This design was run with modified .lib files in place of the original ASAP7 PDK's. Gate delays, capacitances and power were changed (see the excerpt below), so these are not the results of the original ASAP7. The PDK's .lef, .gds and wire RC files are unchanged.

## src/rtl/multicycle_ctrl.sv

```systemverilog
// multicycle_ctrl: Moore control sequencer for the multi-cycle MIPS datapath.
// Optional feature macro: OVERFLOW_TRAP_EN (trap signed overflow at add/sub/addi write-back).
module multicycle_ctrl (
  input  logic       clk,
  input  logic       rst,
  input  logic [5:0] opcode,
  input  logic [5:0] funct,
  input  logic       zero,
  input  logic       overflow,
  input  logic       mem_ready,
  output logic       PCWrite,
  output logic       IorD,
  output logic       MemRead,
  output logic       MemWrite,
  output logic       IRWrite,
  output logic       RegDst,
  output logic       Jal,
  output logic [1:0] DatatoReg,
  output logic       ALUSrc_A,
  output logic [1:0] ALUSrc_B,
  output logic [2:0] ALU_Control,
  output logic [1:0] PCSource,
  output logic [1:0] Branch,
  output logic       RegWrite,
  output logic       trap,
  output logic [3:0] state
);

  localparam logic [3:0] S_IF   = 4'd0,  S_ID   = 4'd1,  S_MADDR = 4'd2,  S_MRD = 4'd3;
  localparam logic [3:0] S_LWB  = 4'd4,  S_MWR  = 4'd5,  S_REX   = 4'd6,  S_RWB = 4'd7;
  localparam logic [3:0] S_BR   = 4'd8,  S_J    = 4'd9,  S_IEX   = 4'd10, S_IWB = 4'd11;
  localparam logic [3:0] S_JAL  = 4'd12, S_JR   = 4'd13, S_TRAP  = 4'd14, S_RST = 4'd15;

  localparam logic [5:0] OP_R   = 6'b000000, OP_LW   = 6'b100011, OP_SW  = 6'b101011;
  localparam logic [5:0] OP_BEQ = 6'b000100, OP_BNE  = 6'b000101, OP_J   = 6'b000010;
  localparam logic [5:0] OP_JAL = 6'b000011, OP_ADDI = 6'b001000, OP_SLTI = 6'b001010;
  localparam logic [5:0] OP_LUI = 6'b001111;

  localparam logic [5:0] F_ADD = 6'b100000, F_SUB = 6'b100010, F_AND = 6'b100100;
  localparam logic [5:0] F_OR  = 6'b100101, F_XOR = 6'b100110, F_NOR = 6'b100111;
  localparam logic [5:0] F_SLT = 6'b101010, F_SRL = 6'b000010, F_JR  = 6'b001000;

  function automatic logic r_legal(input logic [5:0] f);
    case (f)
      F_ADD, F_SUB, F_AND, F_OR, F_XOR, F_NOR, F_SLT, F_SRL: r_legal = 1'b1;
      default: r_legal = 1'b0;
    endcase
  endfunction

  function automatic logic [2:0] r_alu(input logic [5:0] f);
    case (f)
      F_ADD:   r_alu = 3'b010;
      F_SUB:   r_alu = 3'b110;
      F_AND:   r_alu = 3'b000;
      F_OR:    r_alu = 3'b001;
      F_XOR:   r_alu = 3'b011;
      F_NOR:   r_alu = 3'b100;
      F_SLT:   r_alu = 3'b111;
      F_SRL:   r_alu = 3'b101;
      default: r_alu = 3'b000;
    endcase
  endfunction

  logic [3:0] nxt;
  logic       ovf_trap;

`ifdef OVERFLOW_TRAP_EN
  assign ovf_trap = overflow &
                    (((state == S_RWB) && ((funct == F_ADD) || (funct == F_SUB))) ||
                     ((state == S_IWB) && (opcode == OP_ADDI)));
`else
  assign ovf_trap = overflow & 1'b0;
`endif

  always_comb begin
    nxt = S_IF;
    case (state)
      S_IF:    nxt = mem_ready ? S_ID : S_IF;
      S_ID: begin
        case (opcode)
          OP_R:                   nxt = (funct == F_JR) ? S_JR : S_REX;
          OP_LW, OP_SW:           nxt = S_MADDR;
          OP_BEQ, OP_BNE:         nxt = S_BR;
          OP_J:                   nxt = S_J;
          OP_JAL:                 nxt = S_JAL;
          OP_ADDI, OP_SLTI, OP_LUI: nxt = S_IEX;
          default:                nxt = S_TRAP;
        endcase
      end
      S_MADDR: nxt = (opcode == OP_LW) ? S_MRD : S_MWR;
      S_MRD:   nxt = mem_ready ? S_LWB : S_MRD;
      S_MWR:   nxt = mem_ready ? S_IF : S_MWR;
      S_REX:   nxt = r_legal(funct) ? S_RWB : S_TRAP;
      S_RWB:   nxt = ovf_trap ? S_TRAP : S_IF;
      S_IEX:   nxt = S_IWB;
      S_IWB:   nxt = ovf_trap ? S_TRAP : S_IF;
      default: nxt = S_IF;
    endcase
  end

  always_ff @(posedge clk) begin
    if (rst) state <= S_RST;
    else     state <= nxt;
  end

  // Control decode; everything is forced low while rst is asserted.
  always_comb begin
    PCWrite = 1'b0; IorD = 1'b0; MemRead = 1'b0; MemWrite = 1'b0; IRWrite = 1'b0;
    RegDst = 1'b0; Jal = 1'b0; DatatoReg = 2'b00; ALUSrc_A = 1'b0; ALUSrc_B = 2'b00;
    ALU_Control = 3'b000; PCSource = 2'b00; Branch = 2'b00; RegWrite = 1'b0; trap = 1'b0;
    if (!rst) begin
      case (state)
        S_IF: begin
          MemRead = 1'b1; ALUSrc_B = 2'b01; ALU_Control = 3'b010;
          PCWrite = mem_ready; IRWrite = mem_ready;
        end
        S_ID:    begin ALUSrc_B = 2'b11; ALU_Control = 3'b010; end
        S_MADDR: begin ALUSrc_A = 1'b1; ALUSrc_B = 2'b10; ALU_Control = 3'b010; end
        S_MRD:   begin MemRead = 1'b1; IorD = 1'b1; end
        S_MWR:   begin MemWrite = 1'b1; IorD = 1'b1; end
        S_LWB:   begin RegWrite = 1'b1; DatatoReg = 2'b01; end
        S_REX:   begin ALUSrc_A = 1'b1; ALU_Control = r_alu(funct); end
        S_RWB:   begin RegWrite = ~ovf_trap; RegDst = 1'b1; ALU_Control = r_alu(funct); end
        S_BR: begin
          ALUSrc_A = 1'b1; ALU_Control = 3'b110; PCSource = 2'b01;
          Branch  = (opcode == OP_BEQ) ? 2'b01 : 2'b10;
          PCWrite = (opcode == OP_BEQ) ? zero : ~zero;
        end
        S_J:     begin PCWrite = 1'b1; PCSource = 2'b10; end
        S_JAL: begin
          PCWrite = 1'b1; PCSource = 2'b10; RegWrite = 1'b1; Jal = 1'b1; DatatoReg = 2'b10;
        end
        S_JR:    begin ALUSrc_A = 1'b1; ALU_Control = 3'b001; PCWrite = 1'b1; end
        S_IEX: begin
          ALUSrc_A = 1'b1; ALUSrc_B = 2'b10;
          ALU_Control = (opcode == OP_SLTI) ? 3'b111 : 3'b010;
        end
        S_IWB: begin
          RegWrite  = ~ovf_trap;
          DatatoReg = (opcode == OP_LUI) ? 2'b11 : 2'b00;
        end
        S_TRAP:  begin trap = 1'b1; PCWrite = 1'b1; PCSource = 2'b11; end
        default: ;
      endcase
    end
  end

endmodule

```

## config.mk

```make
export PLATFORM = asap7
export DESIGN_NAME = multicycle_ctrl
export DESIGN_NICKNAME = d
export VERILOG_FILES = /design/src/rtl/multicycle_ctrl.sv
export SDC_FILE = /design/constraint.sdc
export NUM_CORES = 1
export LEC_CHECK = 0
export ABC_AREA = 1
export BC_NLDM_LIB_FILES = /design/modified/asap7sc7p5t_AO_RVT_FF_nldm_211120.lib /design/modified/asap7sc7p5t_INVBUF_RVT_FF_nldm_220122.lib /design/modified/asap7sc7p5t_OA_RVT_FF_nldm_211120.lib /design/modified/asap7sc7p5t_SIMPLE_RVT_FF_nldm_211120.lib /design/modified/asap7sc7p5t_SEQ_RVT_FF_nldm_220123.lib
export BUFFER_PORTS_ARGS = -buffer_cell BUFx2_ASAP7_75t_R
export CORE_MARGIN = 1.2
export CORE_UTILIZATION = 30
export CORNER = BC
export DETAILED_ROUTE_END_ITERATION = 7
export SLEW_MARGIN = 20
export SYNTH_ARGS = -nofsm -noshare
export SYNTH_HDL_FRONTEND = slang
export SYNTH_SLANG_ARGS = --single-unit
```

## constraint.sdc

```tcl
# times in ps, capacitances in fF
create_clock -name clk -period 160 [get_ports clk]
set_clock_uncertainty 10 [all_clocks]
set_input_delay 16 -clock clk [delete_from_list [all_inputs] [get_ports clk]]
set_output_delay 16 -clock clk [all_outputs]
set_load 1 [all_outputs]
```

## asap7_excerpts/config.mk

```make
# Some lines of asap7/config.mk
# A value set with ?= is a default, which the design's own settings replace.
export DONT_USE_CELLS          = *x1p*_ASAP7* *xp*_ASAP7*
export DONT_USE_CELLS          += SDF* ICG*
export PLACE_DENSITY ?= 0.60
export MIN_ROUTING_LAYER       ?= M2
export MIN_CLK_ROUTING_LAYER   ?= M4
export MAX_ROUTING_LAYER       ?= M7
```

## asap7_excerpts/tech.lef

```lef
# Some lines of asap7/lef/asap7_tech_1x_201209.lef
LAYER M1
  TYPE ROUTING ;
  DIRECTION VERTICAL ;
  PITCH 0.036 ;
  WIDTH 0.018 ;
END M1
LAYER M2
  TYPE ROUTING ;
  DIRECTION HORIZONTAL ;
  WIDTH 0.018 ;
  PITCH 0.045 0.036 ;
END M2
LAYER M3
  TYPE ROUTING ;
  DIRECTION VERTICAL ;
  PITCH 0.036 ;
  WIDTH 0.018 ;
END M3
LAYER M4
  TYPE ROUTING ;
  DIRECTION HORIZONTAL ;
  PITCH 0.048 ;
  WIDTH 0.024 ;
END M4
LAYER M5
  TYPE ROUTING ;
  DIRECTION VERTICAL ;
  PITCH 0.048 ;
  WIDTH 0.024 ;
END M5
LAYER M6
  TYPE ROUTING ;
  DIRECTION HORIZONTAL ;
  PITCH 0.064 ;
  WIDTH 0.032 ;
END M6
LAYER M7
  TYPE ROUTING ;
  DIRECTION VERTICAL ;
  PITCH 0.064 ;
  WIDTH 0.032 ;
  TYPE ROUTING ;
  DIRECTION VERTICAL ;
END M7
# Some lines of asap7/lef/asap7sc7p5t_28_R_1x_220121a.lef
SITE asap7sc7p5t
  CLASS CORE ;
  SIZE 0.054 BY 0.270 ;
END asap7sc7p5t
```

## asap7_excerpts/setRC.tcl

```tcl
# Some lines of asap7/setRC.tcl
# Resistance in kohm and capacitance in fF, per um of wire. Final timing uses extracted values instead.
set_layer_rc -layer M2 -resistance 4.62311E-02 -capacitance 1.84542E-01
set_layer_rc -layer M3 -resistance 3.63251E-02 -capacitance 1.53955E-01
set_layer_rc -layer M4 -resistance 2.03083E-02 -capacitance 1.89434E-01
set_layer_rc -layer M5 -resistance 1.93005E-02 -capacitance 1.71593E-01
set_layer_rc -layer M6 -resistance 1.18619E-02 -capacitance 1.76146E-01
set_layer_rc -layer M7 -resistance 1.25311E-02 -capacitance 1.47030E-01
set_wire_rc -signal -resistance 3.23151E-02 -capacitance 1.73323E-01
set_wire_rc -clock -resistance 5.13971E-02 -capacitance 1.44549E-01
```

## asap7_excerpts/modified/cells.lib

```liberty
/* modified .lib: these are not the original PDK's values */
/* An excerpt, not the whole library; the values are the modified ones that the flow read. Cells:
   for some kinds of gate, the type with the most instances after synthesis of the first run. It
   also covers part of the worst setup path after layout of the first run. Delay tables are given
   for some arcs of that path, cut to the rows and columns near its slews and loads. The other
   tables are samples, cut to their first index points. Units and nominal conditions, the same in
   each file, are given once. Other cells, attributes and tables are omitted. */
/* /design/modified/asap7sc7p5t_AO_RVT_FF_nldm_211120.lib (modified) */
library (asap7sc7p5t_AO_RVT_FF_nldm_211120) {
  delay_model : table_lookup;
  capacitive_load_unit (1,ff);
  leakage_power_unit : "1pW";
  time_unit : "1ps";
  voltage_unit : "1V";
  input_threshold_pct_fall : 50;
  input_threshold_pct_rise : 50;
  nom_voltage : 0.77;
  output_threshold_pct_fall : 50;
  output_threshold_pct_rise : 50;
  slew_lower_threshold_pct_fall : 10;
  slew_lower_threshold_pct_rise : 10;
  slew_upper_threshold_pct_fall : 90;
  slew_upper_threshold_pct_rise : 90;
  lu_table_template (delay_template_7x7_x1) {
    variable_1 : input_net_transition;
    variable_2 : total_output_net_capacitance;
  }
  cell (AOI21x1_ASAP7_75t_R) {
    area : 0.11664;
    leakage_power () {
      value : 63.8262;
    }
    pin (Y) {
      direction : output;
      function : "(!A1 * !B) + (!A2 * !B)";
      timing () {
        related_pin : "A1";
        timing_sense : negative_unate;
        timing_type : combinational;
        cell_rise (delay_template_7x7_x1) {
          index_1 ("5, 10");
          index_2 ("0.36, 0.72, 1.44");
          values ( \
            "4.71483, 5.53345, 7.09321", \
            "5.4576, 6.36765, 7.95443" \
          );
        }
      }
    }
    pin (A1) {
      direction : input;
      capacitance : 1.21499;
      rise_capacitance : 1.19881;
      fall_capacitance : 1.21499;
    }
    pin (A2) {
      direction : input;
      capacitance : 1.06797;
      rise_capacitance : 1.06706;
      fall_capacitance : 1.06797;
    }
    pin (B) {
      direction : input;
      capacitance : 1.21679;
      rise_capacitance : 1.21679;
      fall_capacitance : 1.21435;
    }
  }
}
/* /design/modified/asap7sc7p5t_INVBUF_RVT_FF_nldm_220122.lib (modified) */
library (asap7sc7p5t_INVBUF_RVT_FF_nldm_211120) {
  lu_table_template (delay_template_7x7_x1) {
    variable_1 : input_net_transition;
    variable_2 : total_output_net_capacitance;
  }
  cell (BUFx2_ASAP7_75t_R) {
    area : 0.0729;
    pin (Y) {
      direction : output;
      function : "A";
      timing () {
        related_pin : "A";
        timing_sense : positive_unate;
        timing_type : combinational;
        cell_rise (delay_template_7x7_x1) {
          index_1 ("10, 20");
          index_2 ("1.44, 2.88");
          values ( \
            "11.0687, 12.8451", \
            "13.1729, 14.9382" \
          );
        }
      }
    }
    pin (A) {
      direction : input;
      capacitance : 0.628976;
      rise_capacitance : 0.628976;
      fall_capacitance : 0.62861;
    }
  }
  cell (BUFx6f_ASAP7_75t_R) {
    area : 0.1458;
    leakage_power () {
      value : 195.697;
    }
    pin (Y) {
      direction : output;
      function : "A";
    }
    pin (A) {
      direction : input;
      capacitance : 1.45314;
      rise_capacitance : 1.45314;
      fall_capacitance : 1.44929;
    }
  }
  cell (INVx1_ASAP7_75t_R) {
    area : 0.04374;
    leakage_power () {
      value : 30.0069;
    }
    pin (Y) {
      direction : output;
      function : "!A";
    }
    pin (A) {
      direction : input;
      capacitance : 0.820459;
      rise_capacitance : 0.820414;
      fall_capacitance : 0.820459;
    }
  }
  cell (INVx4_ASAP7_75t_R) {
    area : 0.08748;
    pin (Y) {
      direction : output;
      function : "!A";
      timing () {
        related_pin : "A";
        timing_sense : negative_unate;
        timing_type : combinational;
        cell_rise (delay_template_7x7_x1) {
          index_1 ("5, 10");
          index_2 ("2.88, 5.76, 11.52");
          values ( \
            "5.01682, 6.99912, 10.9342", \
            "6.43677, 8.74865, 12.7083" \
          );
        }
      }
    }
    pin (A) {
      direction : input;
      capacitance : 3.11196;
      rise_capacitance : 3.11196;
      fall_capacitance : 3.10753;
    }
  }
}
/* /design/modified/asap7sc7p5t_OA_RVT_FF_nldm_211120.lib (modified) */
library (asap7sc7p5t_OA_RVT_FF_nldm_211120) {
  lu_table_template (delay_template_7x7_x1) {
    variable_1 : input_net_transition;
    variable_2 : total_output_net_capacitance;
  }
  power_lut_template (power_template_7x7_x1) {
    variable_1 : input_transition_time;
    variable_2 : total_output_net_capacitance;
  }
  cell (OA21x2_ASAP7_75t_R) {
    area : 0.10206;
    pin (Y) {
      direction : output;
      function : "(A1 * B) + (A2 * B)";
      timing () {
        related_pin : "A2";
        timing_sense : positive_unate;
        timing_type : combinational;
        cell_fall (delay_template_7x7_x1) {
          index_1 ("5, 10, 20");
          index_2 ("1.44, 2.88, 5.76");
          values ( \
            "10.4723, 12.013, 14.5696", \
            "11.3385, 12.8476, 15.4019", \
            "13.1984, 14.7148, 17.2633" \
          );
        }
      }
    }
    pin (A1) {
      direction : input;
      capacitance : 0.630724;
      rise_capacitance : 0.622322;
      fall_capacitance : 0.630724;
    }
    pin (A2) {
      direction : input;
      capacitance : 0.66146;
      rise_capacitance : 0.66146;
      fall_capacitance : 0.661389;
    }
    pin (B) {
      direction : input;
      capacitance : 0.649047;
      rise_capacitance : 0.649047;
      fall_capacitance : 0.641837;
    }
  }
  cell (OAI21x1_ASAP7_75t_R) {
    area : 0.11664;
    leakage_power () {
      value : 76.9227;
    }
    pin (Y) {
      direction : output;
      function : "(!A1 * !A2) + (!B)";
      internal_power () {
        related_pin : "B";
        when : "(!A1 * A2)";
        rise_power (power_template_7x7_x1) {
          index_1 ("5, 10, 20");
          index_2 ("0.72, 1.44");
          values ( \
            "0.461781, 0.47071", \
            "0.451083, 0.456471", \
            "0.451211, 0.4553" \
          );
        }
      }
    }
    pin (A1) {
      direction : input;
      capacitance : 1.26399;
      rise_capacitance : 1.26399;
      fall_capacitance : 1.24942;
    }
    pin (A2) {
      direction : input;
      capacitance : 1.1005;
      rise_capacitance : 1.09916;
      fall_capacitance : 1.1005;
    }
    pin (B) {
      direction : input;
      capacitance : 1.40647;
      rise_capacitance : 1.40584;
      fall_capacitance : 1.40647;
    }
  }
}
/* /design/modified/asap7sc7p5t_SIMPLE_RVT_FF_nldm_211120.lib (modified) */
library (asap7sc7p5t_SIMPLE_RVT_FF_nldm_250407) {
  lu_table_template (delay_template_7x7) {
    variable_1 : input_net_transition;
    variable_2 : total_output_net_capacitance;
  }
  power_lut_template (power_template_7x7) {
    variable_1 : input_transition_time;
    variable_2 : total_output_net_capacitance;
  }
  cell (AND2x2_ASAP7_75t_R) {
    area : 0.08748;
    cell_leakage_power : 113.323;
    leakage_power () {
      value : 113.323;
    }
    pin (Y) {
      direction : output;
      function : "(A * B)";
      timing () {
        related_pin : "A";
        timing_sense : positive_unate;
        timing_type : combinational;
        cell_rise (delay_template_7x7) {
          index_1 ("5, 10");
          index_2 ("1.44, 2.88");
          values ( \
            "11.4346, 13.3926", \
            "12.1979, 14.154" \
          );
        }
      }
    }
    pin (A) {
      direction : input;
      capacitance : 0.542906;
      rise_capacitance : 0.542906;
      fall_capacitance : 0.532067;
    }
    pin (B) {
      direction : input;
      capacitance : 0.553931;
      rise_capacitance : 0.553093;
      fall_capacitance : 0.553931;
    }
  }
  cell (NAND2x1_ASAP7_75t_R) {
    area : 0.08748;
    cell_leakage_power : 78.1344;
    leakage_power () {
      value : 78.1344;
    }
    pin (Y) {
      direction : output;
      function : "(!A) + (!B)";
      internal_power () {
        related_pin : "B";
        rise_power (power_template_7x7) {
          index_1 ("5, 10, 20");
          index_2 ("0.72, 1.44, 2.88");
          values ( \
            "0.287481, 0.31431, 0.338857", \
            "0.2622, 0.285476, 0.31255", \
            "0.253262, 0.267187, 0.285868" \
          );
        }
      }
    }
    pin (A) {
      direction : input;
      capacitance : 0.938713;
      rise_capacitance : 0.938713;
      fall_capacitance : 0.90942;
    }
    pin (B) {
      direction : input;
      capacitance : 0.940078;
      rise_capacitance : 0.938678;
      fall_capacitance : 0.940078;
    }
  }
  cell (NAND2x2_ASAP7_75t_R) {
    area : 0.1458;
    pin (Y) {
      direction : output;
      function : "(!A) + (!B)";
      timing () {
        related_pin : "B";
        timing_sense : negative_unate;
        timing_type : combinational;
        cell_fall (delay_template_7x7) {
          index_1 ("10, 20");
          index_2 ("1.44, 2.88, 5.76");
          values ( \
            "3.92881, 5.0764, 6.95869", \
            "4.7516, 6.26684, 8.67014" \
          );
        }
      }
    }
    pin (A) {
      direction : input;
      capacitance : 1.82621;
      rise_capacitance : 1.82621;
      fall_capacitance : 1.77149;
    }
    pin (B) {
      direction : input;
      capacitance : 1.93293;
      rise_capacitance : 1.92962;
      fall_capacitance : 1.93293;
    }
  }
  cell (NOR2x1_ASAP7_75t_R) {
    area : 0.08748;
    cell_leakage_power : 44.4967;
    leakage_power () {
      value : 44.4967;
    }
    pin (Y) {
      direction : output;
      function : "(!A * !B)";
      timing () {
        related_pin : "A";
        timing_sense : negative_unate;
        timing_type : combinational;
        cell_rise (delay_template_7x7) {
          index_1 ("5, 10, 20");
          index_2 ("0.72, 1.44, 2.88");
          values ( \
            "6.58985, 8.42458, 12.0131", \
            "7.77353, 9.66682, 13.2732", \
            "9.29849, 11.5558, 15.5631" \
          );
        }
      }
      internal_power () {
        related_pin : "B";
        rise_power (power_template_7x7) {
          index_1 ("5, 10, 20");
          index_2 ("0.72, 1.44");
          values ( \
            "0.501188, 0.512771", \
            "0.488311, 0.497916", \
            "0.486035, 0.490909" \
          );
        }
      }
    }
    pin (A) {
      direction : input;
      capacitance : 1.19838;
      rise_capacitance : 1.15803;
      fall_capacitance : 1.19838;
    }
    pin (B) {
      direction : input;
      capacitance : 1.21461;
      rise_capacitance : 1.21461;
      fall_capacitance : 1.21245;
    }
  }
  cell (OR4x1_ASAP7_75t_R) {
    area : 0.10206;
    cell_leakage_power : 64.8756;
    leakage_power () {
      value : 64.8756;
    }
    pin (Y) {
      direction : output;
      function : "(A) + (B) + (C) + (D)";
      timing () {
        related_pin : "A";
        timing_sense : positive_unate;
        timing_type : combinational;
        cell_rise (delay_template_7x7) {
          index_1 ("5, 10");
          index_2 ("0.72, 1.44");
          values ( \
            "6.7463, 8.13923", \
            "7.71023, 9.10483" \
          );
        }
      }
    }
    pin (A) {
      direction : input;
      capacitance : 0.630653;
      rise_capacitance : 0.630653;
      fall_capacitance : 0.629165;
    }
    pin (B) {
      direction : input;
      capacitance : 0.589099;
      rise_capacitance : 0.578058;
      fall_capacitance : 0.589099;
    }
    pin (C) {
      direction : input;
      capacitance : 0.587841;
      rise_capacitance : 0.575679;
      fall_capacitance : 0.587841;
    }
    pin (D) {
      direction : input;
      capacitance : 0.605225;
      rise_capacitance : 0.592003;
      fall_capacitance : 0.605225;
    }
  }
  cell (XNOR2x2_ASAP7_75t_R) {
    area : 0.16038;
    cell_leakage_power : 142.016;
    leakage_power () {
      value : 142.016;
    }
    pin (Y) {
      direction : output;
      function : "(A * B) + (!A * !B)";
      timing () {
        related_pin : "A";
        timing_sense : non_unate;
        timing_type : combinational;
        cell_rise (delay_template_7x7) {
          index_1 ("5, 10, 20");
          index_2 ("1.44, 2.88");
          values ( \
            "12.8559, 14.2617", \
            "13.5722, 14.9814", \
            "14.826, 16.2333" \
          );
        }
      }
    }
    pin (A) {
      direction : input;
      capacitance : 1.01731;
      rise_capacitance : 1.01128;
      fall_capacitance : 1.01731;
    }
    pin (B) {
      direction : input;
      capacitance : 0.95348;
      rise_capacitance : 0.95348;
      fall_capacitance : 0.863124;
    }
  }
}
/* /design/modified/asap7sc7p5t_SEQ_RVT_FF_nldm_220123.lib (modified) */
library (asap7sc7p5t_SEQ_RVT_FF_nldm_220123) {
  lu_table_template (delay_template_7x7) {
    variable_1 : input_net_transition;
    variable_2 : total_output_net_capacitance;
  }
  cell (DFFHQNx1_ASAP7_75t_R) {
    area : 0.2916;
    leakage_power () {
      value : 204.949;
    }
    pin (QN) {
      direction : output;
      function : "IQN";
    }
    pin (CLK) {
      direction : input;
      capacitance : 0.475029;
      rise_capacitance : 0.470879;
      fall_capacitance : 0.475029;
    }
    pin (D) {
      direction : input;
      capacitance : 0.565429;
      rise_capacitance : 0.565429;
      fall_capacitance : 0.563523;
    }
    ff (IQN,IQNN) {
      clocked_on : "CLK";
      next_state : "!D";
    }
  }
  cell (DFFHQNx2_ASAP7_75t_R) {
    area : 0.30618;
    pin (QN) {
      direction : output;
      function : "IQN";
      timing () {
        related_pin : "CLK";
        timing_sense : non_unate;
        timing_type : rising_edge;
        cell_fall (delay_template_7x7) {
          index_1 ("5, 10, 20");
          index_2 ("2.88, 5.76");
          values ( \
            "29.0363, 33.3408", \
            "30.0546, 34.3604", \
            "31.8587, 36.164" \
          );
        }
      }
    }
    pin (CLK) {
      direction : input;
      capacitance : 0.474983;
      rise_capacitance : 0.470848;
      fall_capacitance : 0.474983;
    }
    pin (D) {
      direction : input;
      capacitance : 0.565613;
      rise_capacitance : 0.565613;
      fall_capacitance : 0.563683;
    }
    ff (IQN,IQNN) {
      clocked_on : "CLK";
      next_state : "!D";
    }
  }
}
```

# results with the modified .lib
**Use of the excerpt's cells after synthesis of the first run**

Instances and area:

| cell type | count | total area (µm²) |
|---|---|---|
| NAND2x1 | 42 | 3.674 |
| INVx1 | 18 | 0.787 |
| OAI21x1 | 14 | 1.633 |
| NOR2x1 | 14 | 1.225 |
| NAND2x2 | 10 | 1.458 |
| OR4x1 | 9 | 0.919 |
| AOI21x1 | 5 | 0.583 |
| OA21x2 | 5 | 0.510 |
| DFFHQNx1 | 4 | 1.166 |
| AND2x2 | 4 | 0.350 |
| BUFx6f | 3 | 0.437 |
| INVx4 | 3 | 0.262 |
| XNOR2x2 | 1 | 0.160 |
| types not in the excerpt (19) | 42 | 4.680 |
| all cells | 174 | 17.846 |

**Slew, load and delay along the final worst setup path of the first run**

Loads are pin plus wire capacitance. Wire resistance can move a delay away from a plain table lookup.

- Path kind: flip-flop to output port
- Clock arrival at the launching flip-flop: 18.9 ps

Arc by arc:

| cell type | pins | edge in and out | input wire delay (ps) | input transition (ps) | fanout | load (fF) | cell delay (ps) | output arrival (ps) |
|---|---|---|---|---|---|---|---|---|
| DFFHQNx2 | CLK->QN | rise->fall | 0.0 | 5.1 | 4 | 5.49 | 32.7 | 51.6 |
| BUFx3 | A->Y | fall->fall | 0.3 | 19.0 | 6 | 10.54 | 17.9 | 69.7 |
| INVx6 | A->Y | fall->rise | 2.1 | 18.9 | 4 | 5.34 | 9.0 | 80.8 |
| NAND2x2 | B->Y | rise->fall | 0.5 | 11.2 | 2 | 3.89 | 5.8 | 87.2 |
| INVx4 | A->Y | fall->rise | 0.2 | 8.0 | 3 | 4.99 | 7.3 | 94.7 |
| NAND2x2 | B->Y | rise->fall | 0.4 | 10.3 | 3 | 2.66 | 4.9 | 99.9 |
| OA21x2 | A2->Y | fall->fall | 0.2 | 6.2 | 1 | 1.43 | 10.6 | 110.7 |
| AOI21x1 | A1->Y | fall->rise | 0.1 | 5.1 | 1 | 0.75 | 5.6 | 116.5 |
| BUFx2 | A->Y | rise->rise | 0.1 | 10.3 | 1 | 1.14 | 10.7 | 127.3 |

- Arrival: 127.4 ps
- Data required time: 134.0 ps
- Setup slack: 6.6 ps

# results with the modified .lib
==> metrics.cfg, run 1 <==
[route]
vias_per_cell = 5.315
drt-total-wl_um = 371
wl_per_cell_um = 1.344
wl_m4_um = 33
vias = 1467
drc = 0
first_pass_iters = 2
antenna_left = 0
wl_m2_um = 146
wl_m3_um = 174
drt_iter0_markers = 16

[yosys]
synthAdderAreaFrac = 0
yosys-top-cells-area = NAND2x1 (21%), OAI21x1 (9.2%), NAND2x2 (8.2%)
yosys.area.top_type_share = 0.2059
synth_comb_area_leader = simple AND/OR/NAND/NOR gates
synth_area_um2 = 17.85
synthArstFlopShare = 0
synth.most_common_cell = NAND2x1
syn_nets = 191
ys_seq_elements = 4
ys.warnings.count = 1
synth_top_area_cell = NAND2x1
post_synth.cell_area_avg_um2 = 0.1026
synthSimpleGateAreaFrac = 0.5547
syn_inst = 174
synth-main-ff-cell = DFFHQNx1
synth_common_cells = NAND2x1 (42), INVx1 (18), NOR2x1 (14), OAI21x1 (14), NAND2x2 (10)
synthXorXnorAreaFrac = 0.01797
ys_seq_area_frac = 0.06536
synth-compound-area-share = 0.2214
ys_types = 32

[floorplanning]
initial_core_util = 0.3078
rows = 28
ios = 42
core_area_um2 = 57.97
dieArea_um2 = 102.3
fp.dieH_um = 10.11
die_width_um = 10.11

[sta]
rsz0062_at_grt = no
setup_tns_ps = 0
worstMarginPinSlew_ps = 36.08
slew_headroom = 0.8873
fmax_mhz = 6520
period_share = 0.9585
setup_violations = 0
drv_slew = 0
finalCriticalPeriod_ps = 153.4
hold_viol = 0

[clocking]
cts_tree = built
cts_buffer_depth = 2
clock_latency_ps = 19
cts_max_level = 1
clock-root-buffer = BUFx2
clock_sinks = 4
clkTransAtPathRegs_ps = 5
cts_buffers = 3

[worst_hold_path]
hp-start = mem_ready
hold_depth = 4
whs_endpoint = state[0]
hold_path_class = input pin to register

[worst_setup_path]
cp_cell_sequence = BUFx3 > INVx6 > NAND2x2 > INVx4 > NAND2x2 > OA21x2 > AOI21x1 > BUFx2
r2r-start = state[1]
path_common_cell = NAND2x2
cp.arrival_ps = 127
path_max_fanout = 6
crit_path_max_incr_delay_ps = 33
rr_endpoint = state[1]
r2r_setup_slack_ps = 33
cp-start-kind = register
crit_required_ps = 134
endpoint_kind = output port
crit_slowest_cell = DFFHQNx2
critPathKind = register to output port
rr_worst_depth = 9

[job]
max_cap_viol_count = 0

[global_route]
grt_pass1_vias = 1481
track_usage = 0.04556
grt_max_degree = 12
grt_pass1_wl_um = 609
grt_overflow = 0

[placed_design]
globalplace.congestion = 0.5456
dp_hpwl_um = 335.7
port_buffers = 40

[pwr]
p_total_mw = 0.2615
ir_worst_vdd_mv = 2.979
power.density_nw_per_um2 = 11500
power.leakage_nw = 14.54

[finish]
reg_top3 = state (4)
antennaDiodeCount = 0
nFillCells = 351
area_growth_pct = 27.45
drive_above_1_share = 0.4591
largest_reg_flops = 4
nets = 239
largest-register = state

[status]
status = finished, final reports clean

-- per-layer routing --
metal | global-route usage | part of all wire
M7 | 0 | 0
M4 | 0.02056 | 0.089
M6 | 0 | 0
M2 | 0.09744 | 0.39
M3 | 0.09029 | 0.47
M5 | 0.01215 | 0.046
-- stage by stage --
step / utilization / setup slack [ps] / hold WS, ps / instances / cell area, µm²
after floorplan: - / 27.39 / 13.57 / 174 / 17.85
after global placement: 0.3848 / 21.77 / 26.76 / 271 / 22.31
after detailed placement: 0.3848 / 22.01 / 26.84 / 271 / 22.31
after CTS: 0.3886 / 1.772 / 6.957 / 274 / 22.53
after global routing: 0.3924 / 1.759 / 8.059 / 276 / 22.74
final: 0.3924 / 6.636 / 7.641 / 276 / 22.74
-- critical path, delay by kind of cell, from the launching register on --
kind,cells,cell delay (ps)
buffers and inverters,4,45
flip-flops,1,33
AO/OA/AOI/OAI,2,16
AND/OR/NAND/NOR,2,11
-- timing repair --
action,CTS,global route
resized for setup,0,3
endpoints found under the hold margin,0,0
setup buffers,0,2
endpoints found under the setup margin,0,6
hold buffers,0,0
-- kinds of logic (layout without fill, tap and decap cells) --
group / Yosys count / in the layout
AO/OA/AOI/OAI: 34 / 34
XOR/XNOR: 2 / 2
buffers and inverters: 37 / 83
flip-flops: 4 / 4
AND/OR/NAND/NOR: 97 / 97
-- area by class of cell --
type | instances | area, µm² | area share
multi-input combinational | 133 | 14.17 | 0.6231
timing repair buffer | 47 | 3.528 | 0.1551
tap | 56 | 1.633 | 0.07179
sequential | 4 | 1.210 | 0.05321
clock buffer | 3 | 0.2187 | 0.009615
inverter | 33 | 1.983 | 0.08718
-- report_power, final --
part,total [mW],internal [mW],switching [mW]
Combinational,0.186,0.0733,0.113
Clock,0.0338,0.0200,0.0138
Sequential,0.0413,0.0303,0.0110
Total,0.261,0.124,0.138
-- cells in the final DEF, fill, tap and decap left out --
master    instances
AND4x1            1
DFFHQNx1          1
OA211x2           2
INVx3             4
OR4x1             9
NOR2x1           14
OA22x2            1
INVx2             5
NAND2x2          10
AO22x1            1
NAND2x1          42
AND2x2            4
NOR2x2            2
DFFHQNx2          3
INVx1            18
BUFx2            43
OA31x2            1
OA21x2            5
INVx6             3
XNOR2x2           1
OR5x1             1
NAND3x1           5
OR3x1             3
BUFx3             7
XOR2x2            1
AOI21x1           5
OAI22x1           1
OR2x2             4
AND2x4            1
AO21x1            4
AND3x4            1
OAI21x1          14
INVx4             3
-- worst max path at each step --
stage | from | endpoint
after global placement | state[0] | PCWrite
after floorplan | state[2] | trap
after CTS | state[0] | PCWrite
after detailed placement | state[0] | PCWrite
final | state[1] | ALU_Control[0]
after global routing | state[1] | ALU_Control[2]
Power figures use the tool's default switching activity.
==> run 2, diff against run 1 <==
--- a/config.mk
+++ b/config.mk
@@ -9,9 +9,10 @@
 export BC_NLDM_LIB_FILES = /design/modified/asap7sc7p5t_AO_RVT_FF_nldm_211120.lib /design/modified/asap7sc7p5t_INVBUF_RVT_FF_nldm_220122.lib /design/modified/asap7sc7p5t_OA_RVT_FF_nldm_211120.lib /design/modified/asap7sc7p5t_SIMPLE_RVT_FF_nldm_211120.lib /design/modified/asap7sc7p5t_SEQ_RVT_FF_nldm_220123.lib
 export BUFFER_PORTS_ARGS = -buffer_cell BUFx2_ASAP7_75t_R
 export CORE_MARGIN = 1.2
-export CORE_UTILIZATION = 30
+export CORE_UTILIZATION = 40
 export CORNER = BC
 export DETAILED_ROUTE_END_ITERATION = 7
+export PLACE_DENSITY = 0.65
 export SLEW_MARGIN = 20
 export SYNTH_ARGS = -nofsm -noshare
 export SYNTH_HDL_FRONTEND = slang
# results with the modified .lib
==> run 2 against run 1 <==
  * Fmax shrank 0.54%
  * Sequential cell count is the same
  * Via count shrank 0.48%
  * Utilization grew 13 points
  * Combinational power shrank 3%
  * Critical endpoint is now ALU_Control[1]
  * Highest routed layer unchanged
==> metrics.cfg, run 2 (synthesis results as in run 1) <==
[status]
status = finished, final reports clean  ; unchanged

[worst_setup_path]
r2r-start = state[1]  ; unchanged
path_max_fanout = 4  ; was 6
crit_path_max_incr_delay_ps = 33  ; about the same
crit_required_ps = 134  ; about the same
cp.arrival_ps = 128  ; was 127 ps
crit_slowest_cell = DFFHQNx2  ; unchanged
cp_cell_sequence = BUFx3 > INVx6 > NAND2x2 > INVx4 > NAND2x1 > INVx2 > OAI21x1 > AOI21x1 > BUFx2  ; was BUFx3 > INVx6 > NAND2x2 > INVx4 > NAND2x2 > OA21x2 > AOI21x1 > BUFx2
crit_buf_inv = 5  ; was 4
critPathTopFamily = buffers and inverters  ; unchanged
r2r_setup_slack_ps = 26  ; was 33 ps
path_depth = 9  ; was 8
rr_worst_depth = 7  ; was 9
endpoint_kind = output port  ; unchanged
cp-start-kind = register  ; unchanged
rr_endpoint = state[1]  ; unchanged
critPathKind = register to output port  ; unchanged

[clocking]
clock_latency_ps = 19  ; about the same
cts_buffer_depth = 2  ; unchanged
clock_sinks = 4  ; unchanged
clock-root-buffer = BUFx2  ; unchanged
cts_buffers = 3  ; unchanged
cts_max_level = 1  ; unchanged
cts_tree = built  ; unchanged
clkTransAtPathRegs_ps = 6  ; was 5 ps

[pwr]
swShare = 0.5338  ; was 0.5274
p_sw_mw = 0.1384  ; was 0.1379 mW
power.density_nw_per_um2 = 11610  ; was 11500 nW/µm²
ir_worst_vdd_mv = 2.416  ; was 2.979 mV
clkPwrFrac = 0.137  ; was 0.129
seq_power_share = 0.169  ; was 0.158
power.leakage_nw = 14.41  ; was 14.54 nW
comb_power_share = 0.694  ; was 0.713
power.internal_mw = 0.1209  ; was 0.1236 mW

[floorplanning]
dieArea_um2 = 82.43  ; was 102.3 µm²
core_area_um2 = 42.69  ; was 57.97 µm²
fp.dieH_um = 9.079  ; was 10.11 µm
ios = 42  ; unchanged
initial_core_util = 0.4180  ; was 0.3078
die_width_um = 9.079  ; was 10.11 µm
rows = 24  ; was 28

[placed_design]
globalplace.congestion = 0.4957  ; was 0.5456
dp_hpwl_um = 327.2  ; was 335.7 µm
port_buffers = 40  ; unchanged
postPlaceCellArea_um2 = 22.07  ; was 22.31 µm²
place_inst = 263  ; was 271

[finish]
largest-register = state  ; unchanged
nFillCells = 269  ; was 351
final_common_cell = BUFx2  ; unchanged
final_cell_mix = BUFx2 (43), NAND2x1 (42), INVx1 (18)  ; unchanged
final_cells = 266  ; was 276
nets = 237  ; was 239
largest_reg_flops = 4  ; unchanged
area_growth_pct = 25.08  ; was 27.45%
reg_top3 = state (4)  ; unchanged
multi_input_area_um2 = 14.17  ; unchanged
drive_above_1_share = 0.4495  ; was 0.4591
seq_area_um2 = 1.196  ; was 1.210 µm²
antennaDiodeCount = 0  ; unchanged
final_cell_area_um2 = 22.32  ; was 22.74 µm²

[sta]
slew_headroom = 0.8612  ; was 0.8873
setup_tns_ps = 0  ; unchanged
finalCriticalPeriod_ps = 154.2  ; was 153.4 ps
rsz0062_at_grt = no  ; unchanged
period_share = 0.9638  ; was 0.9585
fmax_mhz = 6485  ; was 6520 MHz
setup_violations = 0  ; unchanged
hold_viol = 0  ; unchanged
drv_slew = 0  ; unchanged
worstMarginPinSlew_ps = 44.41  ; was 36.08 ps

[route]
first_pass_iters = 2  ; unchanged
antenna_left = 0  ; unchanged
wl_per_cell_um = 1.365  ; was 1.344 µm
drt-total-wl_um = 363  ; was 371 µm
drt_iter0_markers = 7  ; was 16
vias = 1460  ; was 1467
vias_per_cell = 5.489  ; was 5.315
drc = 0  ; unchanged

[global_route]
grt_pass1_vias = 1448  ; was 1481
top_usage_layer = M2  ; unchanged
use_m3 = 0.1109  ; was 0.09029
grt_pass1_wl_um = 596  ; was 609 µm
track_usage = 0.05699  ; was 0.04556
globalRoutem4Util = 0.01901  ; was 0.02056
grt_max_degree = 12  ; unchanged
m2_usage = 0.1218  ; was 0.09744
grt_overflow = 0  ; unchanged

[worst_hold_path]
hold_path_class = input pin to register  ; unchanged
whs_endpoint = state[0]  ; unchanged
hp-start = mem_ready  ; unchanged
hold_depth = 4  ; unchanged

[job]
max_cap_viol_count = 0  ; unchanged

==> run 2: cell types whose count changed in the layout (fill, tap and decap cells not counted), sizes merged <==
cell,before,now
BUF,50,48
==> run 2: stage by stage <==
step / total power, mW / setup WS, ps / hold WS (ps) / utilization
2_1_floorplan: 0.1853 / 27.39 / 13.57 / -
3_3_place_gp: 0.2254 / 22.96 / 27.33 / 0.5171
3_5_place_dp: 0.2254 / 21.41 / 27.48 / 0.5171
4_1_cts: 0.2618 / 0.4850 / 6.967 / 0.5222
5_1_grt: 0.2727 / 0.4643 / 9.032 / 0.5229
6_report: 0.2593 / 5.797 / 8.406 / 0.5229
==> run 2: what timing repair did <==
item                                    in CTS  in global routing
gates resized for setup                      0                  2
setup buffers                                0                  0
endpoints found under the setup margin       0                  7
endpoints found under the hold margin        0                  0
hold buffers                                 0                  0
==> run 2: routing by layer <==
layer	vias up	wire, µm	share of wire
M5	0	21	0.058
M2	733	142	0.39
M4	26	28	0.077
M3	56	171	0.47
M6	0	0	0
M1	645	-	-
M7	-	0	0
==> run 2: worst min-delay path, delay by kind of cell <==
| family | cells | cell delay (ps) |
|---|---|---|
| simple gates | 2 | 11 |
| compound gates | 1 | 5 |
| buf+inv | 1 | 10 |
==> run 2: layout make-up <==
cell class | count | share of cell area
multi-input combinational | 133 | 0.6349
timing repair buffer | 45 | 0.1502
inverter | 33 | 0.08883
tap | 48 | 0.06270
sequential | 4 | 0.05356
clock buffer | 3 | 0.009798
==> run 2: how the worst max path moves through the flow <==
stage	from	end	slack, ps
after global placement	state[0]	PCWrite	23
final	state[2]	ALU_Control[1]	6
after floorplan	state[2]	trap	27
after detailed placement	state[0]	PCWrite	21
after global routing	state[0]	PCWrite	0.5
after CTS	state[0]	PCWrite	0.5
==> run 2: power by group through the flow <==
stage | Clock [mW] | Sequential (mW) | Combinational (mW)
after global routing | 0.0386 | 0.0444 | 0.190
after detailed placement | 0 | 0.0438 | 0.182
after CTS | 0.0363 | 0.0435 | 0.182
final | 0.0354 | 0.0438 | 0.180
after floorplan | 0 | 0.0397 | 0.146
after global placement | 0 | 0.0437 | 0.182
==> run 3, diff against run 2 <==
--- a/config.mk
+++ b/config.mk
@@ -12,7 +12,7 @@
 export CORE_UTILIZATION = 40
 export CORNER = BC
 export DETAILED_ROUTE_END_ITERATION = 7
-export PLACE_DENSITY = 0.65
+export PLACE_DENSITY = 0.71
 export SLEW_MARGIN = 20
 export SYNTH_ARGS = -nofsm -noshare
 export SYNTH_HDL_FRONTEND = slang
==> constraint.sdc (replaced) <==
# times in ps, capacitances in fF
create_clock -name clk -period 170 [get_ports clk]
set_clock_uncertainty 10 [all_clocks]
set_input_delay 17 -clock clk [delete_from_list [all_inputs] [get_ports clk]]
set_output_delay 17 -clock clk [all_outputs]
set_load 1 [all_outputs]
# results with the modified .lib
==> run 3 against run 2 <==
  * Routed wire length down 2.8%
  * Critical path type unchanged
  * Critical endpoint is now Branch[1]
  * Count of clock-buffer cells in the layout unchanged
  * Highest routed layer unchanged
  * Worst setup slack better by 3.0 ps
  * Worst hold slack better by 0.80 ps
  * Non-clock buffer count down 3
  * Via count up 3.2%
  * Utilization down 0.65 points
  * First-iteration DRC count rose to 3.6 times the previous value
  * Global-route usage down 0.21 points
  * Critical path depth down 1
  * Combinational power down 9%
==> metrics.cfg, run 3 (synthesis results as in run 1) <==
[status]
status = finished, final reports clean  ; unchanged

[placed_design]
port_buffers = 40  ; unchanged
globalplace.congestion = 0.4891  ; was 0.4957
dp_hpwl_um = 319.7  ; was 327.2 µm
place_inst = 260  ; was 263

[sta]
setup_tns_ps = 0  ; unchanged
hold_viol = 0  ; unchanged
fmax_mhz = 6205
slew_headroom = 0.8718  ; was 0.8612
drv_slew = 0  ; unchanged
worstMarginPinSlew_ps = 41.02  ; was 44.41 ps
setup_violations = 0  ; unchanged
rsz0062_at_grt = no  ; unchanged
period_share = 0.9480
finalCriticalPeriod_ps = 161.2

[route]
wl_m4_um = 38  ; was 28 µm
drt_iter0_markers = 25  ; was 7
drc = 0  ; unchanged
vias = 1507  ; was 1460
vias_per_cell = 5.730  ; was 5.489
wl_m2_um = 122  ; was 142 µm
top_layer = M5  ; unchanged
wl_m3_um = 173  ; was 171 µm
first_pass_iters = 2  ; unchanged
wl_per_cell_um = 1.342  ; was 1.365 µm
drt-total-wl_um = 353  ; was 363 µm
antenna_left = 0  ; unchanged

[clocking]
clock_latency_ps = 19  ; about the same
clock-root-buffer = BUFx2  ; unchanged
cts_buffer_depth = 2  ; unchanged
cts_tree = built  ; unchanged
cts_buffers = 3  ; unchanged
clock_sinks = 4  ; unchanged
cts_max_level = 1  ; unchanged
cts_hold_buf = 0  ; unchanged
clkTransAtPathRegs_ps = 6  ; about the same

[finish]
final_cells = 263  ; was 266
nets = 234  ; was 237
antennaDiodeCount = 0  ; unchanged
drive_above_1_share = 0.4372  ; was 0.4495
largest-register = state  ; unchanged
final_common_cell = BUFx2  ; unchanged
finish.utilization = 0.5164  ; was 0.5229
final_cell_mix = BUFx2 (43), NAND2x1 (42), INVx1 (18)  ; unchanged
largest_reg_flops = 4  ; unchanged
area_growth_pct = 23.53  ; was 25.08%
reg_top3 = state (4)  ; unchanged

[worst_setup_path]
critPathTopFamily = buffers and inverters  ; unchanged
crit_required_ps = 143  ; was 134 ps
crit_buf_inv = 4  ; was 5
critPathKind = register to output port  ; unchanged
crit_slowest_cell = DFFHQNx1  ; was DFFHQNx2
crit_path_max_incr_delay_ps = 39  ; was 33 ps
cp.arrival_ps = 134  ; was 128 ps
cp_cell_sequence = INVx3 > NAND2x2 > INVx4 > NAND2x2 > NOR2x2 > INVx2 > NOR2x1 > BUFx2  ; was BUFx3 > INVx6 > NAND2x2 > INVx4 > NAND2x1 > INVx2 > OAI21x1 > AOI21x1 > BUFx2
r2r-start = state[1]  ; unchanged
path_max_fanout = 5  ; was 4
cp-start-kind = register  ; unchanged
path_common_cell = NAND2x2
crit_start = state[3]  ; was state[2]
endpoint_kind = output port  ; unchanged

[global_route]
grt_pass1_wl_um = 592  ; was 596 µm
grt_overflow = 0  ; unchanged
track_usage = 0.05489  ; was 0.05699
grt_max_degree = 12  ; unchanged
grt_pass1_vias = 1526  ; was 1448

[floorplanning]
ios = 42  ; unchanged
fp.dieH_um = 9.079  ; unchanged
initial_core_util = 0.4180  ; unchanged
rows = 24  ; unchanged
core_area_um2 = 42.69  ; unchanged
die_width_um = 9.079  ; unchanged
dieArea_um2 = 82.43  ; unchanged

[pwr]
p_total_mw = 0.2400  ; was 0.2593 mW
ir_worst_vdd_mv = 2.812  ; was 2.416 mV
power.leakage_nw = 14.22  ; was 14.41 nW
power.density_nw_per_um2 = 10890  ; was 11610 nW/µm²

[worst_hold_path]
hp-start = mem_ready  ; unchanged
hold_path_class = input pin to register  ; unchanged

[job]
max_cap_viol_count = 0  ; unchanged

[run 3: changes by cell type in the layout (fill, tap and decap cells not counted)]
cell,before,now
BUFx3,5,2
DFFHQNx1,2,3
DFFHQNx2,2,1
[run 3: worst paths after layout]
path               endpoint  slack, ps  cells past startpoint
setup / recovery  Branch[1]          9                      8
hold / removal     state[0]          9                      4
setup reg to reg   state[1]         36                      9
hold reg to reg    state[1]         40                      3
[run 3: cell type report]
cell class	count	area (µm²)
Timing Repair Buffer	42	3.091
Inverter	33	1.983
Clock buffer	3	0.2187
Multi-Input combinational cell	133	14.17
Fill cell	271	20.65
Tap cell	48	1.400
Sequential cell	4	1.181
[run 3: power by group]
group	internal (mW)	switching, mW
Combinational	0.0638	0.0997
Clock	0.0189	0.0145
Sequential	0.0280	0.0151
Total	0.111	0.129
[run 3: metal layers]
layer	GRT usage	vias to the layer above
M1	-	639
M2	0.1049	765
M3	0.1193	81
M4	0.02467	22
M5	0.01501	0
M6	0	0
M7	0	-
[run 3: worst min-delay path, stage by stage]
cell and delay [ps]:
BUFx2 10, OAI21x1 5, NOR2x1 8, NAND3x1 4
[run 3: repair_timing]
item | CTS | global route
gates resized for setup | 0 | 1
setup buffers | 0 | 0
endpoints found under the setup margin | 0 | 2
[run 3: stage by stage]
stage | area [µm²] | hold slack [ps] | worst slack (ps)
global placement | 21.81 | 27.51 | 25.47
floorplan | 17.85 | 14.57 | 36.39
finish | 22.05 | 9.203 | 8.832
detailed placement | 21.81 | 27.88 | 25.19
global route | 22.05 | 8.233 | 1.675
CTS | 22.03 | 7.450 | 4.342
